File: config.mk
export PLATFORM = asap7
export DESIGN_NAME = sqrt_datapath
export DESIGN_NICKNAME = d
export VERILOG_FILES = /design/src/rtl/sqrt_datapath.sv
export SDC_FILE = /design/constraint.sdc
export NUM_CORES = 1
export LEC_CHECK = 0
export ABC_AREA = 1
export BUFFER_PORTS_ARGS = -buffer_cell BUFx3_ASAP7_75t_R
export CORE_UTILIZATION = 60
export CORNER = BC
export DETAILED_ROUTE_END_ITERATION = 10
export PLACE_DENSITY = 0.86
export SLEW_MARGIN = 10
export SYNTH_ARGS = -nofsm -noshare
export SYNTH_HDL_FRONTEND = slang
export SYNTH_SLANG_ARGS = --single-unit
File: constraint.sdc
# times in ps, capacitances in fF
create_clock -name clk -period 390 [get_ports clk]
set_input_delay 0 -clock clk [delete_from_list [all_inputs] [get_ports clk]]
set_output_delay 0 -clock clk [all_outputs]
set_load 5 [all_outputs]
File: src/rtl/sqrt_datapath.sv
// Integer square-root datapath driven by an external controller (odd-number summation method).
// Latency: one register stage per enable; greater is combinational from current registers.
// Backpressure: none; the controller sequences load, accumulate-until-greater, then output.
//
// Ports:
//   clk, clr_n        - clock, synchronous active-low reset
//   din               - radicand (WIDTH bits)
//   en_a/en_del/en_sq - register enables for radicand / delta / square
//   en_out            - captures root and raises done
//   ld_add            - 0 = load initial values, 1 = accumulate
//   greater           - sq_reg > a_reg (combinational status)
//   root, done, iter  - registered result, valid flag, accumulate count
module sqrt_datapath #(
  parameter int WIDTH = 8
) (
  input  logic               clk,
  input  logic               clr_n,
  input  logic [WIDTH-1:0]   din,
  input  logic               en_a,
  input  logic               en_del,
  input  logic               en_sq,
  input  logic               en_out,
  input  logic               ld_add,
  output logic               greater,
  output logic [WIDTH/2-1:0] root,
  output logic               done,
  output logic [WIDTH/2:0]   iter
);

  localparam int HW = WIDTH / 2;
  localparam int SW = WIDTH + 1;   // square register holds up to (2^HW)^2
  localparam int DW = HW + 2;      // delta register holds up to 2^(HW+1)+1

  logic [WIDTH-1:0] a_reg;
  logic [SW-1:0]    sq_reg;
  logic [DW-1:0]    del_reg;

  logic [SW-1:0]    sq_sum;
  logic [DW-1:0]    del_sum;
  logic [DW-1:0]    del_half;

  // Both sums use the pre-edge delta so square and delta advance in lockstep.
  assign sq_sum   = sq_reg + SW'(del_reg);
  assign del_sum  = del_reg + DW'(2);
  // delta = 2k+3 after k accumulates, so (delta>>1)-1 = k+1-1 recovers the root.
  assign del_half = (del_reg >> 1) - DW'(1);

  assign greater = sq_reg > {1'b0, a_reg};

  always_ff @(posedge clk) begin
    if (!clr_n) begin
      a_reg   <= '0;
      sq_reg  <= '0;
      del_reg <= '0;
      root    <= '0;
      iter    <= '0;
      done    <= 1'b0;
    end else begin
      // Radicand is captured only on load so din may change while iterating.
      if (en_a && !ld_add)
        a_reg <= din;

      if (en_sq)
        sq_reg <= ld_add ? sq_sum : SW'(1);

      if (en_del)
        del_reg <= ld_add ? del_sum : DW'(3);

      if (en_sq && !ld_add) begin
        iter <= '0;
        done <= 1'b0;
      end else if (en_sq && ld_add && (iter != '1)) begin
        iter <= iter + 1'b1;
      end

      // Placed last so a coincident en_out still raises done.
      if (en_out) begin
        root <= del_half[HW-1:0];
        done <= 1'b1;
      end
    end
  end

endmodule

# Word-level counts from Yosys, hierarchy flattened
# Index checks and enable logic that the tools add are counted.
dict set report totals {
  reg_bits 33
  inputBits 15
  output_inout_bits 11
  elab_cells 24
}
dict set report classes {
  add_sub_neg 4
  magnitude_cmp 1
  eq_ne 1
  mux 4
  n_bitwise 1
  reduce_logical 7
}
# op count
set ops {}
lappend ops {{$add 9x6->9} 1}
lappend ops {{$gt 9x8->1} 1}
lappend ops {{$mux 9} 1}
lappend ops {{$add 6x2->6 const B} 1}
lappend ops {{$mux 6} 1}
lappend ops {{$add 5x1->5 const B} 1}
lappend ops {{$ne 5x5->1 const B} 1}
lappend ops {{$logic_and 1x1->1} 4}
lappend ops {{$sub 4x1->4 const B} 1}
lappend ops {{$mux 1} 2}
lappend ops {{$reduce_bool 2->1} 1}
lappend ops {{$reduce_or 2->1} 1}
lappend ops {{$logic_not 1->1} 1}
lappend ops {{$not 1->1} 1}

# Depth between registers and ports, before layout
dict set report depth {
  word_depth 4
  mapped_depth 10
}

# Least setup slack after synthesis
# Ideal clock, no wire load.
dict set report synth_path {
  path_kind {flip-flop to flip-flop}
  startpoint {register del_reg[1]}
  endpoint {register sq_reg[5]}
  setup_ps 14.2
  arrival_ps 217.7
  path_slack_ps 158.1
  path_stages_with_launch 11
  path_buffers 1
  period_less_slack_ps 231.9
  path_cell_list {DFFHQNx1 -> BUFx2 -> INVx1 -> FAx1 -> INVx8 -> FAx1 -> OAI21x1 -> NAND2x1 -> OAI21x1 -> AO21x1 -> AOI21x1}
}
dict set report synth_via {
  elab_chain_len 2
}
# element line
set synth_rtl {}
lappend synth_rtl {{start: declaration} 36} ;# logic [DW-1:0] del_reg;
lappend synth_rtl {{start signal: assignment} 67} ;# del_reg <= ld_add ? del_sum : DW'(3);
lappend synth_rtl {{$add 9x6->9} 43} ;# assign sq_sum = sq_reg + SW'(del_reg);
lappend synth_rtl {{$mux 9} 64} ;# sq_reg <= ld_add ? sq_sum : SW'(1);
lappend synth_rtl {{end signal: assignment} 64}
lappend synth_rtl {{end: declaration} 35} ;# logic [SW-1:0] sq_reg;
# No other way between the ends.
# A chain may end at the register's enable or synchronous reset.

# Final worst setup path
# Ends and elaborated chain as after synthesis.

==> impl_metrics.csv <==
group,metric,value,unit
synthesis,ys_seq_elements,33,
worst_setup_path,crit_fanout,7,
timing,fin_setup_tns,0,ps
grt,grt_max_degree,17,
cells_and_area,area_growth,16.60,%
die,num_rows,26,
power,p_int,189.1,µW
placement,place_congestion,0.5207,
power,power_switching,75.97,µW
worst_setup_path,worstPathArrival,275,ps
power,p_comb_share,21.5,%
clock_tree,root_buffer,"BUFx2",
timing,rsz0062_at_grt,"no",
grt,grt.total_usage,7.987,%
power,power.total,265.1,µW
power,p_seq_share,52.3,%
clock_tree,cts_buffer_depth,2,
die,die_area,83.87,µm²
routing,routed-via-count,2095,
grt,grt_pass1_vias,2066,
clock_tree,htreeDepth,2,
die,die_y,9.158,µm
clock_tree,clk_pin_slew,21,ps
routing,dr.pass1.iters,4,
synthesis,syn_inst,246,
clock_tree,cts_buffers,5,
cells_and_area,num_antenna_cells,0,
cells_and_area,layoutNonFillerInstCount,347,
timing,post-route-period-util,63.57,%
timing,hold_violations,0,
worst_setup_path,startpoint_type,"register",
routing,drt-total-wl,498,µm
routing,vias_per_cell,6.037,
synthesis,ys_types,35,
worst_setup_path,required,417,ps
routing,drtIter0Drc,40,
worst_setup_path,path_class,"reg -> reg",
cells_and_area,layout-drive-gt1-share,39.32,%
cells_and_area,multi_input_area,17.86,µm²
power,powerDensity,7394,nW/µm²
timing,final-setup-viol-count,0,
placement,placed_cells,310,
cells_and_area,seq_area,9.623,µm²
placement,io_buffers,25,
flow_run,max_cap_violations,0,
synthesis,ys_seq_area_share,31.29,%
synthesis,avgSynthCellArea,0.1250,µm²
die,die_w,9.158,µm
routing,detail-route-antenna-nets,0,
outcome,status,"completed",
routing,drcViolationCount,0,
cells_and_area,nFillCells,241,
clock_tree,cts_sinks,33,
die,start_util,61.45,%
worst_hold_path,hold_class,"in -> reg",
power,swShare,28.66,%
cells_and_area,largest_reg_flops,9,
timing,worst_slew_pin_slew,111.2,ps
synthesis,yosys_warnings,1,
timing,slew_headroom,65.24,%
placement,hpwl,364.6,µm
grt,grt.overflow.total,0,
die,core,50.04,µm²
timing,finalMaxSlewViolations,0,
synthesis,synth_area,30.75,µm²
timing,clock_skew,3.091,ps
worst_setup_path,end_kind,"register",
timing,period_needed,247.9,ps
routing,avgRoutedWirePerCell,1.435,µm
clock_tree,worstSkewPairLatency,38,ps
grt,grt_pass1_wl,873,µm
power,power_frac_clock,26.2,%
timing,whs,1.099,ps
power,ir_worst_vdd,0.002054,V
clock_tree,post_cts_resized,0,
power,leakage,0.02194,µW
clock_tree,cts_tree,"built",
synthesis,synth_fp_nets,263,
timing,maxClockFrequency,4034,MHz
cells_and_area,nets,312,
die,ios,26,
cells_and_area,final_util,71.65,%
==> layout make-up <==
cell class / count / share of cell area (%)
Tap cell: 52 / 4.229
Timing Repair Buffer: 55 / 12.20
Multi-Input combinational cell: 160 / 49.82
Clock buffer: 7 / 1.545
Inverter: 40 / 5.368
Sequential cell: 33 / 26.84
==> worst paths after layout <==
kind,from,endpoint,slack (ps),depth (start not counted)
max reg2reg,del_reg[1],sq_reg[5],142,9
min,ld_add,del_reg[0],1,4
min reg2reg,iter[4],iter[4],37,1
max,del_reg[1],sq_reg[5],142,9
==> worst max-delay path, stage by stage (launching register included) <==
cell and delay (ps):
DFFHQNx1 56, INVx1 21, FAx1 60, INVx8 10
FAx1 31, OAI21x1 11, NAND2x1 12, OAI21x1 8
AO21x1 18, AOI21x1 9
==> Yosys cell counts (all sizes together) <==
library cell  count  area share (%)
INV              40             6.3
DFFHQN           33              31
NAND2            31             9.0
NOR2             23             7.1
AOI21            14             5.3
BUF              13             4.4
OAI21            12             4.6
AO21             11             3.1
OA211            10             3.8
OA21             10             3.3
XNOR2            10             5.4
AND2              8             2.5
XOR2              7             3.7
AND3              6             1.7
NAND3             3             1.6
OAI22             3             1.4
AO22              2            0.85
FA                2             1.3
MAJ               2            0.85
AO32              1            0.38
AOI221            1            0.66
NOR3              1            0.52
OA22              1            0.47
OR3               1            0.28
OR4               1            0.33
==> logic make-up (layout without fill, tap and decap cells) <==
| group | after synthesis | count (layout) | share of synthesized area (%) |
|---|---|---|---|
| buffers and inverters | 53 | 102 | 10.62 |
| adders and majority gates | 4 | 4 | 2.181 |
| and+or+nand+nor | 74 | 74 | 23.00 |
| AOI/OAI and AO/OA | 65 | 65 | 23.90 |
| xor gates and xnor gates | 17 | 17 | 9.009 |
| DFF | 33 | 33 | 31.29 |
==> cell usage in the layout, fill, tap and decap left out, types with 6 or more instances in the layout <==
cell type	synthesis	layout
AND2x2	7	7
AND3x1	6	6
AO21x1	11	11
AOI21x1	14	14
BUFx2	4	36
BUFx3	3	25
DFFHQNx1	33	33
INVx1	35	35
NAND2x1	30	30
NOR2x1	20	20
OA211x2	10	10
OA21x2	10	10
OAI21x1	12	12
XNOR2x2	7	7
XOR2x2	7	7
==> power groups by stage <==
stage | registers, µW | logic (µW) | clock network [µW]
after floorplan | 142 | 41.8 | 0
after global placement | 144 | 49.9 | 0
after detailed placement | 144 | 50.0 | 0
after CTS | 139 | 56.8 | 70.2
after global routing | 139 | 59.3 | 73.7
final | 139 | 57.0 | 69.4
==> stage by stage <==
step                setup WS, ps  cell area (µm²)
CTS                        141.8            35.85
finish                     142.1            35.85
detailed placement         143.8            33.11
global placement           149.1            33.11
floorplan                  158.1            30.75
global route               131.5            35.85
==> metal layers <==
metal / up-vias / track usage (%) / share of wire [%] / wire length, µm
M4: 19 / 2.921 / 9.8 / 49
M6: 0 / 0 / 0 / 0
M7: - / 0 / 0 / 0
M3: 109 / 15.71 / 48 / 237
M5: 0 / 3.403 / 3.6 / 18
M2: 1094 / 16.84 / 39 / 193
M1: 873 / - / - / -
==> timing repair <==
item / in CTS / in global routing
setup buffers: 0 / 0
hold buffers: 30 / 0
endpoints found under the setup margin: 0 / 0
endpoints found under the hold margin: 26 / 0
No activity file was read; power rests on OpenSTA's default activity.
